--- config.mk ---
export PLATFORM = ihp-sg13g2
export DESIGN_NAME = timer_counter
export DESIGN_NICKNAME = d
export VERILOG_FILES = /design/src/rtl/timer_pkg.sv /design/src/rtl/timer_counter.sv
export SDC_FILE = /design/constraint.sdc
export NUM_CORES = 1
export LEC_CHECK = 0
export BUFFER_PORTS_ARGS = -buffer_cell sg13g2_buf_4
export CORE_ASPECT_RATIO = 0.8
export CORE_UTILIZATION = 54
export DETAILED_ROUTE_END_ITERATION = 12
export PLACE_DENSITY = 0.82
export SLEW_MARGIN = 20
export SYNTH_ARGS = -nofsm -noshare
export SYNTH_HDL_FRONTEND = slang
export SYNTH_SLANG_ARGS = --single-unit
--- constraint.sdc ---
create_clock -name clk -period 2.25 [get_ports clk]
set_input_delay 0.1125 -clock clk [delete_from_list [all_inputs] [get_ports clk]]
set_output_delay 0.1125 -clock clk [all_outputs]
set_load 0.01 [all_outputs]
--- src/rtl/timer_pkg.sv ---
// Shared definitions for the memory-mapped down-counting timer:
// FSM encoding, register offsets, CTRL bit positions and mode codes.
package timer_pkg;

  typedef enum logic [1:0] {
    StIdle = 2'd0,
    StLoad = 2'd1,
    StCnt  = 2'd2,
    StInt  = 2'd3
  } state_e;

  // Word offsets decoded from Addr[3:2]
  localparam logic [1:0] CTRL_OFS   = 2'd0;
  localparam logic [1:0] PRESET_OFS = 2'd1;
  localparam logic [1:0] COUNT_OFS  = 2'd2;

  // CTRL bit indices
  localparam int unsigned EN      = 0;
  localparam int unsigned MODE_LO = 1;
  localparam int unsigned MODE_HI = 2;
  localparam int unsigned IM      = 3;

  localparam int unsigned CTRL_W = 4;

  localparam logic [1:0] ONESHOT = 2'b00;
  localparam logic [1:0] RELOAD  = 2'b01;

  // Only the exact reload code reloads; 1x falls back to one-shot.
  function automatic logic is_reload(input logic [1:0] mode);
    return mode == RELOAD;
  endfunction

endpackage

--- src/rtl/timer_counter.sv ---
// 32-bit memory-mapped down-counting timer with one-shot and auto-reload modes.
// Register file and control FSM share one clocked block since they update each other.
module timer_counter
  import timer_pkg::*;
#(
  parameter int unsigned CNT_W = 32
) (
  input  logic             clk,
  input  logic             reset,
  input  logic [31:0]      Addr,
  input  logic             WE,
  input  logic [CNT_W-1:0] Din,
  output logic [CNT_W-1:0] Dout,
  output logic             IRQ
);

  logic [CTRL_W-1:0] ctrl_q;
  logic [CNT_W-1:0]  preset_q;
  logic [CNT_W-1:0]  count_q;
  logic              irq_flag_q;
  state_e            state_q;

  logic [1:0] reg_sel;
  logic [1:0] mode;
  logic       enable;

  assign reg_sel = Addr[3:2];
  assign mode    = ctrl_q[MODE_HI:MODE_LO];
  assign enable  = ctrl_q[EN];

  logic unused_addr;
  assign unused_addr = ^{Addr[31:4], Addr[1:0]};

  always_ff @(posedge clk or posedge reset) begin
    if (reset) begin
      ctrl_q     <= '0;
      preset_q   <= '0;
      count_q    <= '0;
      irq_flag_q <= 1'b0;
      state_q    <= StIdle;
    end else begin
      unique case (state_q)
        StIdle: begin
          if (enable) begin
            irq_flag_q <= 1'b0;
            state_q    <= StLoad;
          end
        end
        StLoad: begin
          count_q <= preset_q;
          state_q <= StCnt;
        end
        StCnt: begin
          if (!enable) begin
            state_q <= StIdle;
          end else if (count_q > CNT_W'(1)) begin
            count_q <= count_q - CNT_W'(1);
          end else begin
            // Saturate at zero so a preset of 0 expires like a preset of 1
            count_q    <= '0;
            irq_flag_q <= 1'b1;
            state_q    <= StInt;
          end
        end
        StInt: begin
          if (is_reload(mode)) begin
            irq_flag_q <= 1'b0;
            state_q    <= enable ? StLoad : StIdle;
          end else begin
            ctrl_q[EN] <= 1'b0;
            state_q    <= StIdle;
          end
        end
        default: state_q <= StIdle;
      endcase

      // Bus writes come last so a CPU write to CTRL overrides the FSM's Enable clear
      if (WE) begin
        case (reg_sel)
          CTRL_OFS:   ctrl_q   <= Din[CTRL_W-1:0];
          PRESET_OFS: preset_q <= Din;
          default: ;
        endcase
      end
    end
  end

  always_comb begin
    Dout = '0;
    case (reg_sel)
      CTRL_OFS:   Dout = CNT_W'(ctrl_q);
      PRESET_OFS: Dout = preset_q;
      COUNT_OFS:  Dout = count_q;
      default:    Dout = '0;
    endcase
  end

  assign IRQ = ctrl_q[IM] & irq_flag_q;

endmodule

### Word level (Yosys, flattened, before mapping)

Cells that the tools add are included.

| storage, ports and cells | value |
|---|---|
| bits of input ports | 67 |
| memories kept | 0 |
| register bits | 71 |
| latch bits | 0 |
| output and inout bits | 33 |
| ROM bits | 0 |
| RAM bits | 0 |

| operators by class | value |
|---|---|
| equality and inequality tests | 11 |
| div/mod/pow operators | 0 |
| order comparisons | 1 |
| shifts and indexed selects | 0 |
| bitwise operators | 1 |
| $mul | 0 |
| reduce and logical (&&, ||, !) cells | 9 |
| add/sub/neg operators | 1 |
| muxes and demuxes | 19 |

Operator list:

| cell | number |
|---|---|
| $pmux W32 S3 | 1 |
| $mux W32 | 2 |
| $pmux W32 S2 | 1 |
| $gt A32 B1 Y1 const B | 1 |
| $sub A32 B1 Y32 const B | 1 |
| $mux W1 | 10 |
| $ne A2 B2 Y1 const B | 4 |
| $pmux W2 S4 | 1 |
| $reduce_and A2 Y1 | 4 |
| $eq A2 B1 Y1 const B | 3 |
| $eq A2 B2 Y1 const B | 3 |
| $mux W2 | 3 |
| $reduce_and A5 Y1 | 1 |
| $logic_not A2 Y1 | 2 |
| $ne A3 B3 Y1 const B | 1 |
| $pmux W1 S3 | 1 |
| $reduce_bool A3 Y1 | 1 |
| $reduce_bool A2 Y1 | 1 |
| $and A1 B1 Y1 | 1 |

### Depth between registers and ports, before layout

Gate-level depths: netlist (run 1).

| depth | value |
|---|---|
| depth after elaboration | 5 |
| depth in mapped cells | 9 |
| mapped depth without buffers | 6 |

### Least setup slack after synthesis (run 1)

OpenSTA, ideal clock, no wires.

| timing path | value |
|---|---|
| path type | reg-to-reg |
| from | register count_q[6] |
| to | register irq_flag_q |
| path slack | 0.939 ns |
| required time | 2.112 ns |
| data arrival time | 1.173 ns |
| library setup time | 0.138 ns |
| cell stages (with the launch flop) | 9 |
| period minus slack after synthesis | 1.311 ns |
| path buffers | 3 |
| cell sequence | dfrbpq_1 buf_8 nor4_2 and4_1 buf_8 and4_1 buf_8 o21ai_1 a221oi_1 |

| between the ends | value |
|---|---|
| cells in the longest elaborated chain, start to end | 3 |

Ends and longest elaborated chain:

| what | line | source |
|---|---|---|
| start: declaration | timer_counter.sv:19 | `logic [CNT_W-1:0] count_q;` |
| start signal: assignment | timer_counter.sv:50 | `count_q <= preset_q;` |
| start signal: assignment | timer_counter.sv:57 | `count_q <= count_q - CNT_W'(1);` |
| $gt A32 B1 Y1 | timer_counter.sv:56 | `end else if (count_q > CNT_W'(1)) begin` |
| $ne A2 B2 Y1 (no source line) | -- |  |
| $reduce_and A5 Y1 (no source line) | -- |  |
| end signal: assignment | timer_counter.sv:45 | `irq_flag_q <= 1'b0;` |
| end signal: assignment | timer_counter.sv:61 | `irq_flag_q <= 1'b1;` |
| end signal: assignment | timer_counter.sv:67 | `irq_flag_q <= 1'b0;` |
| end: declaration | timer_counter.sv:20 | `logic irq_flag_q;` |

No other way between the ends.
A chain may end at the register's enable or synchronous reset.

### Final worst setup path (run 1)

| timing path | value |
|---|---|
| from | register count_q[6] |
| to | register count_q[6] |

| between the ends | value |
|---|---|
| cells in the longest elaborated chain, start to end | 4 |

Ends and longest elaborated chain:

| what | line | source |
|---|---|---|
| $sub A32 B1 Y32 or $gt A32 B1 Y1 (tied branches) | timer_counter.sv:57, timer_counter.sv:56 |  |
| $mux W32 * | timer_counter.sv:56 |  |
| $mux W32 * | timer_counter.sv:54 | `if (!enable) begin` |
| $pmux W32 S2 * | timer_counter.sv:42 | `unique case (state_q)` |

Every way passes the cells marked *; elsewhere a longest branch is shown, timed or not. The select of a mux whose other input is x is not followed.

==> run summary, run 1 <==
Synth Net Count: 534
max-fanout violation count: 1
Design Power: 4.913 mW
number of hold buffers added after cts: 32
PortBufs: 69
unrepaired setup endpoints after global routing: false
syn_area_per_cell: 16.44 sq um
post-DP HPWL: 12050 um
CTS Buffer Depth: 2
Worst EP required: 2460 ps
DP Cell Count: 536
pwr/cell area: 519.4 mW/mm^2
WL per Instance: 27.45 um
Slew Viols, Final: 0
post-CTS sizing: 0
ranking of synthesized cells by area: dfrbpq_1 45%, mux2_1 9.5%, a22oi_1 7.8%, nand3_1 4.0%, buf_1 3.1%
CP max FO: 8
top-area cell type share of the netlist area: 45.32%
Tot GR Track Use: 9.573%
Yosys warning count: 1
GP Congestion: 0.4819
worst-margin pin slew: 403.5 ps
max_slew headroom: 83.91%
Post-CTS Setup Inserts: 0
Total Wirelength: 16310 um
core area: 0.01357 sq mm
Top FF cell, synth: dfrbpq_1
die height: 141.6 um
Max Fclk: 578.7 MHz
htree depth: 4
flop2flop setup slack: 520 ps
sequential fraction of the synthesis area: 45.32%
worst r2r src: count_q[6]
Worst VDD drop: 7937 uV
Mapped Cells: 467
# DRC: 0
Die Span X: 168.3 um
Metal2 wire length: 8148 um
failing checks: fanout limit
most frequent cells in the layout: 71 x dfrbpq_1, 70 x buf_4, 55 x a22oi_1
Initial Util: 56.57%
Vias/cell: 6.840
Setup Viol. Count Final: 0
Antenna diodes: 0
antenna violation net count after detailed routing: 0
DP Area: 0.008495 sq mm
clock period minus worst slack: 1728 ps
Metal3 wire length: 7062 um
Post-Syn Area: 0.007677 sq mm
hold_ws: 72.66 ps
vias in the first global route: 4105
CP Class: flop to flop
most common cell after layout, fill and taps aside: dfrbpq_1
non-filler cells, final: 594
CTS tree: done
share of post-route cells with drive strength above 1: 15.99%
max-cap violation count: 0
DRT Pass-1 Iters: 5
post-route clock period utilization: 76.80%
LEAKAGE: 335.3 nW
fin worst setup slack: 522.1 ps
vias: 4063
Rows: 27
cts bufs inserted: 17
status: finished with violations
DIE AREA: 0.02384 sq mm
initial antenna violation count: 0
Fin Clk Skew: 6.603 ps
CP endpoint kind: flop
Worst Path Arrival: 1940 ps
n_taps: 0
Startpoint Class: flop
post-route setup TNS: 0 ps
cell taking the most area after synthesis: dfrbpq_1
fin area: 0.009458 sq mm
largest net degree at the start of global routing: 17
number of DRC markers in iteration 0: 451
clock slew at reported path FFs: 30 ps
Final Util: 69.70%
pre-CTS setup slack: 530.3 ps
WL Metal4: 1040 um
I/O pin cnt: 100
area grow syn2layout: 23.21%
Fin. Hold Viols: 0
Nets: 654
FF-to-FF End: count_q[6]
Root Driver: buf_4
total grt overflow: 0
Cell variety after synth: 31
first-pass GRT wire length: 26320 um
Hold WC Path Type: input port to asynchronous set/reset pin
clock sink total: 71
Worst-Skew Late Latency: 340 ps
number of synthesized register bits: 71
Reg2Reg Depth: 7
[report_power, final]
group,switching (mW),internal [mW]
Combinational,0.700,0.640
Sequential,0.366,2.30
Clock,0.359,0.548
[worst max-delay path, stage by stage (launching register included)]
cell      delay, ps
dfrbpq_1        230
nor4_2          290
and4_1          290
nand4_1         240
buf_1           210
buf_1           170
nand4_1          70
nand3_1          90
[Yosys cell counts (all sizes together), types with 2 or more instances]
master,count
or2,2
nor2,19
nor4,12
dfrbpq,71
a21oi,20
nand2b,5
or3,4
and4,4
inv,43
nor3,17
nand3,34
mux2,40
o21ai,18
or4,9
and3,4
nand4,22
and2,4
a22oi,55
nand2,14
nand3b,6
nor2b,12
buf,50
[state kept, by name, indices dropped and copies added, names as in the netlist]
| signal | cells |
|---|---|
| ctrl_q | 4 |
| irq_flag_q | 1 |
| count_q | 32 |
| preset_q | 32 |
| state_q | 2 |
[worst max path at each step]
stage,start,slack [ps],endpoint
after global routing,count_q[6],370,count_q[12]
after CTS,count_q[6],520,count_q[6]
after detailed placement,count_q[6],530,count_q[6]
after global placement,count_q[6],590,count_q[6]
after floorplan,reset,690,count_q[0]
final,count_q[6],520,count_q[6]
[cell families after synthesis]
kind of cell    count (synthesis)  share of synthesized area (%)
simple gates                  168                          22.44
flops                          71                          45.32
mux                            40                          9.457
compound gates                 95                          12.62
buf+inv                        93                          10.17
[layer usage]
layer / GRT usage (%) / share of wire, % / vias to the layer above
Metal1: - / - / 1991
Metal4: 0.5281 / 6.4 / 7
Metal2: 24.33 / 50 / 1871
Metal3: 14.72 / 43 / 194
Metal5: 0 / 0.35 / -
[layout make-up]
class / instances / area (sq um)
fillers: 601 / 4111
flip-flops and latches: 71 / 3478
multi-input cells: 303 / 3418
repair buffers: 151 / 1887
clock buffers: 17 / 391.9
inverters: 43 / 234.1
clock inverters: 9 / 48.99
Note: power is estimated with default switching activity, not from simulation.
==> inputs of run 2 (changes only) <==
ABC_AREA = 1   (was not set)
PLACE_DENSITY = 0.83   (was 0.82)
clock period = 1.6 ns   (was 2.25 ns; I/O delays follow)
==> run 2 against run 1 <==
  * The flow still finishes with violations (fanout limit)
  * Sequential share of layout area is 0.48 points higher
  * Critical path type unchanged
  * Non-clock buffer count decreased by 2
  * Synthesized cell count up 4.5%
  * Clock-buffer cell count unchanged
==> run summary, run 2 <==
largest family of logic cells by synthesized area: simple AND/OR/NAND/NOR gates (unchanged)
clock sink total: 71 (unchanged)
vias in the first global route: 3916 (was 4105)
LEAKAGE: 312.1 nW (was 335.3 nW)
hold_ws: 46.33 ps (was 72.66 ps)
Worst VDD drop: 21000 uV (was 7937 uV)
Tot GR Track Use: 9.484% (was 9.573%)
Synth Net Count: 555 (was 534)
syn_area_per_cell: 14.82 sq um (was 16.44 sq um)
cts bufs inserted: 17 (unchanged)
Post-Syn Area: 0.007234 sq mm (was 0.007677 sq mm)
die height: 138.5 um (was 141.6 um)
DRT Pass-1 Iters: 4 (was 5)
max-fanout violation count: 1 (unchanged)
antenna violation net count after detailed routing: 0 (unchanged)
failing checks: fanout limit (unchanged)
delay of the slowest critical-path stage: 180 ps (was 290 ps)
Startpoint Class: flop (unchanged)
worst-margin pin slew: 270.6 ps (was 403.5 ps)
pre-CTS setup slack: 212.0 ps (was 530.3 ps)
Worst path top cell family by delay: simple AND/OR/NAND/NOR gates (unchanged)
Critical Path, Cell by Cell: nor2_1 > nand2_2 > nor2_2 > nand3_1 > buf_1 > nor2b_2 > nand3_1 > nand2_1 > nand2_1 > a22oi_1 (was nor4_2 > and4_1 > nand4_1 > buf_1 > buf_1 > nand4_1 > nand3_1)
mux contribution to synthesized area: 6.773% (was 9.457%)
slowest CP cell: dfrbpq_1 (was nor4_2)
simple-gate share of the synthesized area: 20.22% (was 22.44%)
cell taking the most area after synthesis: dfrbpq_1 (unchanged)
pwr/cell area: 707.3 mW/mm^2 (was 519.4 mW/mm^2)
most frequent cells in the layout: 91 x nand2_1, 71 x buf_4, 71 x dfrbpq_1 (was 71 x dfrbpq_1, 70 x buf_4, 55 x a22oi_1)
Nets: 699 (was 654)
post-CTS sizing: 0 (unchanged)
DIE AREA: 0.02277 sq mm (was 0.02384 sq mm)
Compound-Gate Fraction of Synth Area: 16.87% (was 12.62%)
CP max FO: 7 (was 8)
Fin. Hold Viols: 0 (unchanged)
status: finished with violations (unchanged)
Mapped Cells: 488 (was 467)
DP Area: 0.008373 sq mm (was 0.008495 sq mm)
htree depth: 4 (unchanged)
unrepaired setup endpoints after global routing: false (unchanged)
sequential fraction of the synthesis area: 48.09% (was 45.32%)
CP endpoint kind: flop (unchanged)
fillers: 617 (was 601)
DP Cell Count: 581 (was 536)
XOR/XNOR share of the synthesized area: 0.6020% (was 0%)
initial antenna violation count: 0 (unchanged)
post-route clock period utilization: 87.22% (was 76.80%)
largest registers: count_q x32, preset_q x32, ctrl_q x4 (unchanged)
Worst Hold Depth: 3
Worst Path Arrival: 1600 ps (was 1940 ps)
count leader, synth: nand2_1 (was dfrbpq_1)
clock slew at reported path FFs: 30 ps (about the same)
Setup Viol. Count Final: 0 (unchanged)
WP buf/inv: 1 (was 2)
CP Class: flop to flop (unchanged)
Reg2Reg Depth: 10 (was 7)
critical path depth: 10 (was 7)
Final Util: 70.85% (was 69.70%)
non-filler cells, final: 639 (was 594)
Hold WC Path Type: input port to flop (was input port to asynchronous set/reset pin)
post-DP HPWL: 11820 um (was 12050 um)
Antenna diodes: 0 (unchanged)
Slew Viols, Final: 0 (unchanged)
area grow syn2layout: 29.07% (was 23.21%)
Initial Util: 54.89% (was 56.57%)
clock period minus worst slack: 1396 ps (was 1728 ps)
vias: 3912 (was 4063)
Fin Clk Skew: 9.592 ps (was 6.603 ps)
CTS tree: done (unchanged)
Cell variety after synth: 26 (was 31)
WL per Instance: 24.39 um (was 27.45 um)
first-pass GRT wire length: 24990 um (was 26320 um)
CTS Buffer Depth: 2 (unchanged)
max_slew headroom: 89.21% (was 83.91%)
Worst EP required: 1800 ps (was 2460 ps)
PortBufs: 69 (unchanged)
number of synthesized register bits: 71 (unchanged)
GP Congestion: 0.4829 (was 0.4819)
Top FF cell, synth: dfrbpq_1 (unchanged)
number of DRC markers in iteration 0: 363 (was 451)
Vias/cell: 6.122 (was 6.840)
Die Span X: 164.4 um (was 168.3 um)
top post-synthesis cells by count: 91 x nand2_1, 71 x dfrbpq_1, 58 x o21ai_1, 49 x inv_1 (was 71 x dfrbpq_1, 55 x a22oi_1, 43 x inv_1, 40 x mux2_1, 34 x nand3_1)
Rows: 27 (unchanged)
n_taps: 0 (unchanged)
Yosys warning count: 1 (unchanged)
Design Power: 6.604 mW (was 4.913 mW)
max-cap violation count: 0 (unchanged)
largest net degree at the start of global routing: 17 (unchanged)
core area: 0.01318 sq mm (was 0.01357 sq mm)
post-route setup TNS: 0 ps (unchanged)
ranking of synthesized cells by area: dfrbpq_1 48%, nand2_1 9.1%, o21ai_1 7.3%, mux2_1 6.8%, a21oi_1 4.9% (was dfrbpq_1 45%, mux2_1 9.5%, a22oi_1 7.8%, nand3_1 4.0%, buf_1 3.1%)
top-area cell type share of the netlist area: 48.09% (was 45.32%)
fin worst setup slack: 204.4 ps (was 522.1 ps)
Total Wirelength: 15590 um (was 16310 um)
total grt overflow: 0 (unchanged)
I/O pin cnt: 100 (unchanged)
share of post-route cells with drive strength above 1: 19.09% (was 15.99%)
Worst-Skew Late Latency: 340 ps (about the same)
# DRC: 0 (unchanged)
most common cell after layout, fill and taps aside: nand2_1 (was dfrbpq_1)
Max Fclk: 716.5 MHz (was 578.7 MHz)
fin area: 0.009337 sq mm (was 0.009458 sq mm)
Root Driver: buf_4 (unchanged)
[run 2: changes by cell type after synthesis, sizes merged, moves of 13 or more]
cell / previous run / this run
nand2: 14 / 99
o21ai: 18 / 58
nand3: 34 / 20
buf: 50 / 24
a22oi: 55 / 26
mux2: 40 / 27
nand4: 22 / 0
nor2: 19 / 47
nor3: 17 / 4
a21oi: 20 / 43
[run 2: routing by layer]
layer / routed length [um] / GRT usage [%] / vias up
Metal5: 0 / 0 / -
Metal4: 674 / 0.1765 / 0
Metal3: 6736 / 14.85 / 149
Metal1: - / - / 1978
Metal2: 8176 / 23.75 / 1785
[run 2: power by group]
group / switching [mW] / internal, mW
sequential: 0.279 / 3.19
clock: 0.505 / 0.770
combinational: 1.08 / 0.785
total: 1.86 / 4.74
[run 2: timing repair]
| item | 4_1_cts | 5_1_grt |
|---|---|---|
| hold endpoints to repair | 36 | 0 |
| hold buffers | 32 | 0 |
| setup buffers | 0 | 0 |
[run 2: worst paths after layout]
kind	from	to	slack (ps)
setup / recovery	count_q[7]	count_q[26]	200
hold / removal	WE	ctrl_q[1]	50
setup reg to reg	count_q[7]	count_q[26]	200
hold reg to reg	ctrl_q[1]	ctrl_q[1]	310
max in group asynchronous	reset	count_q[6]	1030
min in group asynchronous	reset	count_q[17]	240
[run 2: layout make-up]
type	count	area, sq um	share of cell area [%]
flip-flops and latches	71	3478	37.25
clock buffers	17	391.9	4.197
multi-input cells	338	3217	34.45
repair buffers	149	1887	20.21
inverters	55	313.9	3.362
clock inverters	9	48.99	0.5247
[run 2: logic make-up (layout without fill, tap and decap cells)]
group,after synthesis,in the layout
multiplexers,27,27
AND/OR/NAND/NOR,181,181
XOR/XNOR,3,3
buffers and inverters,79,230
flip-flops,71,71
AO/OA/AOI/OAI,127,127
[run 2: tightest hold or removal path, delay by kind of cell]
kind | cells | cell delay (ps)
AOI/OAI and AO/OA | 1 | 80
and+or+nand+nor | 1 | 120
buffers and inverters | 1 | 60
==> inputs of run 3 (changes only) <==
RECOVER_POWER = 25   (was not set)
==> run 3 against run 2 <==
  * Combinational power hardly changed
  * Non-clock buffer count stayed put
  * Highest routed layer is now Metal5
  * Routed wire length hardly changed
  * Cell count stayed put
  * Clock-buffer cell count stayed put
  * The run still ends with fanout limit unresolved
  * Largest cell class unchanged
  * Largest power group unchanged
  * Utilization stayed put
  * First-iteration DRC count stayed put
==> run summary, run 3 (same netlist as run 2, synthesis figures left out) <==
Fin Clk Skew: 9.592 ps (unchanged)
I/O pin cnt: 100 (unchanged)
clock slew at reported path FFs: 30 ps (about the same)
hold path endpoint: ctrl_q[1] (unchanged)
cts bufs inserted: 17 (unchanged)
Metal3 wire length: 6724 um (was 6736 um)
Hold WC Path Type: input port to flop (unchanged)
WL Metal4: 681 um (was 674 um)
Tot GR Track Use: 9.484% (unchanged)
Setup Viol. Count Final: 0 (unchanged)
DIE AREA: 0.02277 sq mm (unchanged)
fin area: 0.009337 sq mm (unchanged)
core area: 0.01318 sq mm (unchanged)
Reg2Reg Depth: 10 (unchanged)
clock sink total: 71 (unchanged)
failing checks: fanout limit (unchanged)
Worst VDD drop: 21000 uV (unchanged)
first-pass GRT wire length: 24990 um (unchanged)
area grow syn2layout: 29.07% (unchanged)
# DRC: 0 (unchanged)
Metal2 wire length: 8167 um (was 8176 um)
GP Congestion: 0.4829 (unchanged)
Antenna diodes: 0 (unchanged)
Fin. Hold Viols: 0 (unchanged)
status: finished with violations (unchanged)
Slew Viols, Final: 0 (unchanged)
Nets: 699 (unchanged)
number of DRC markers in iteration 0: 363 (unchanged)
vias in the first global route: 3916 (unchanged)
LEAKAGE: 312.0 nW (was 312.1 nW)
share of post-route cells with drive strength above 1: 18.94% (was 19.09%)
antenna violation net count after detailed routing: 0 (unchanged)
delay of the slowest critical-path stage: 180 ps (about the same)
total grt overflow: 0 (unchanged)
initial antenna violation count: 0 (unchanged)
Startpoint Class: flop (unchanged)
post-route setup TNS: 0 ps (unchanged)
max-fanout violation count: 1 (unchanged)
htree depth: 4 (unchanged)
pwr/cell area: 707.1 mW/mm^2 (was 707.3 mW/mm^2)
slowest CP cell: dfrbpq_1 (unchanged)
worst r2r src: count_q[7] (unchanged)
most common cell after layout, fill and taps aside: nand2_1 (unchanged)
Initial Util: 54.89% (unchanged)
unrepaired setup endpoints after global routing: false (unchanged)
largest registers: count_q x32, preset_q x32, ctrl_q x4 (unchanged)
FF-to-FF End: count_q[26] (unchanged)
vias: 3912 (unchanged)
Die Span X: 164.4 um (unchanged)
CTS Buffer Depth: 2 (unchanged)
CP endpoint kind: flop (unchanged)
DP Area: 0.008373 sq mm (unchanged)
clock period minus worst slack: 1396 ps (about the same)
max-cap violation count: 0 (unchanged)
Root Driver: buf_4 (unchanged)
n_taps: 0 (unchanged)
CP Class: flop to flop (unchanged)
Vias/cell: 6.122 (unchanged)
Max Fclk: 716.3 MHz (was 716.5 MHz)
post-DP HPWL: 11820 um (unchanged)
max_slew headroom: 89.21% (unchanged)
DRT Pass-1 Iters: 4 (unchanged)
Post-CTS Setup Inserts: 0 (unchanged)
Total Wirelength: 15580 um (was 15590 um)
post-route clock period utilization: 87.25% (was 87.22%)
Worst Path Arrival: 1600 ps (about the same)
WL per Instance: 24.38 um (was 24.39 um)
flop2flop setup slack: 200 ps (about the same)
most frequent cells in the layout: 91 x nand2_1, 71 x dfrbpq_1, 70 x buf_4 (was 91 x nand2_1, 71 x buf_4, 71 x dfrbpq_1)
CP max FO: 7 (unchanged)
Worst-Skew Late Latency: 340 ps (about the same)
Critical Path, Cell by Cell: nor2_1 > nand2_2 > nor2_2 > nand3_1 > buf_1 > nor2b_2 > nand3_1 > nand2_1 > nand2_1 > a22oi_1 (unchanged)
PortBufs: 69 (unchanged)
Final Util: 70.85% (unchanged)
Worst Hold Depth: 3 (unchanged)
Worst EP required: 1800 ps (about the same)
die height: 138.5 um (unchanged)
worst-margin pin slew: 270.6 ps (unchanged)
CTS tree: done (unchanged)
largest net degree at the start of global routing: 17 (unchanged)
HP Start: WE (unchanged)
Rows: 27 (unchanged)
[run 3: cell types whose count changed in the layout (fill, tap and decap cells not counted), sizes merged]
cell,previous run,this run
buf,134,133
dlygate4sd2,0,1
[run 3: cell type report]
class / count / area [sq um]
clock inverter: 9 / 48.99
multi-input combinational: 338 / 3217
timing repair buffer: 149 / 1887
fill: 617 / 3841
clock buffer: 17 / 391.9
inverter: 55 / 313.9
sequential: 71 / 3478
[run 3: worst max path at each step]
stage / from / endpoint / slack [ps] / cells past startpoint
after floorplan: reset / count_q[0] / 70 / 1
final: count_q[7] / count_q[26] / 200 / 10
after detailed placement: state_q[0] / count_q[24] / 210 / 8
after global placement: count_q[11] / count_q[27] / 300 / 11
after global routing: count_q[24] / count_q[9] / 70 / 9
after CTS: count_q[7] / count_q[26] / 210 / 10
[run 3: power by group]
part           internal [mW]  switching, mW
registers               3.19          0.279
logic                  0.785           1.08
clock network          0.770          0.504
total                   4.74           1.86
[run 3: metal layers]
metal   share of wire [%]  GRT usage (%)
Metal2                 52          23.75
Metal3                 43          14.85
Metal4                4.4         0.1765
Metal5              0.013              0
[run 3: timing repair]
item / CTS / global route
hold buffers: 32 / 0
resized for setup: 0 / 0
hold endpoints to repair: 36 / 0
[run 3: stage by stage]
step / worst slack, ps / instances / hold WS, ps / power (mW)
floorplan: 74.40 / 488 / 194.1 / 4.624
global placement: 298.7 / 581 / 274.0 / 5.146
detailed placement: 212.0 / 581 / 274.8 / 5.271
CTS: 209.2 / 639 / 33.35 / 6.597
global route: 70.16 / 639 / 45.03 / 6.946
finish: 203.9 / 639 / 46.33 / 6.602
[run 3: worst max-delay path: cells and delay by family, from the launching register on]
family                 cells  cell delay, ps
and+or+nand+nor            8             830
DFF                        1             180
AOI/OAI and AO/OA          1              90
buffers and inverters      1             170
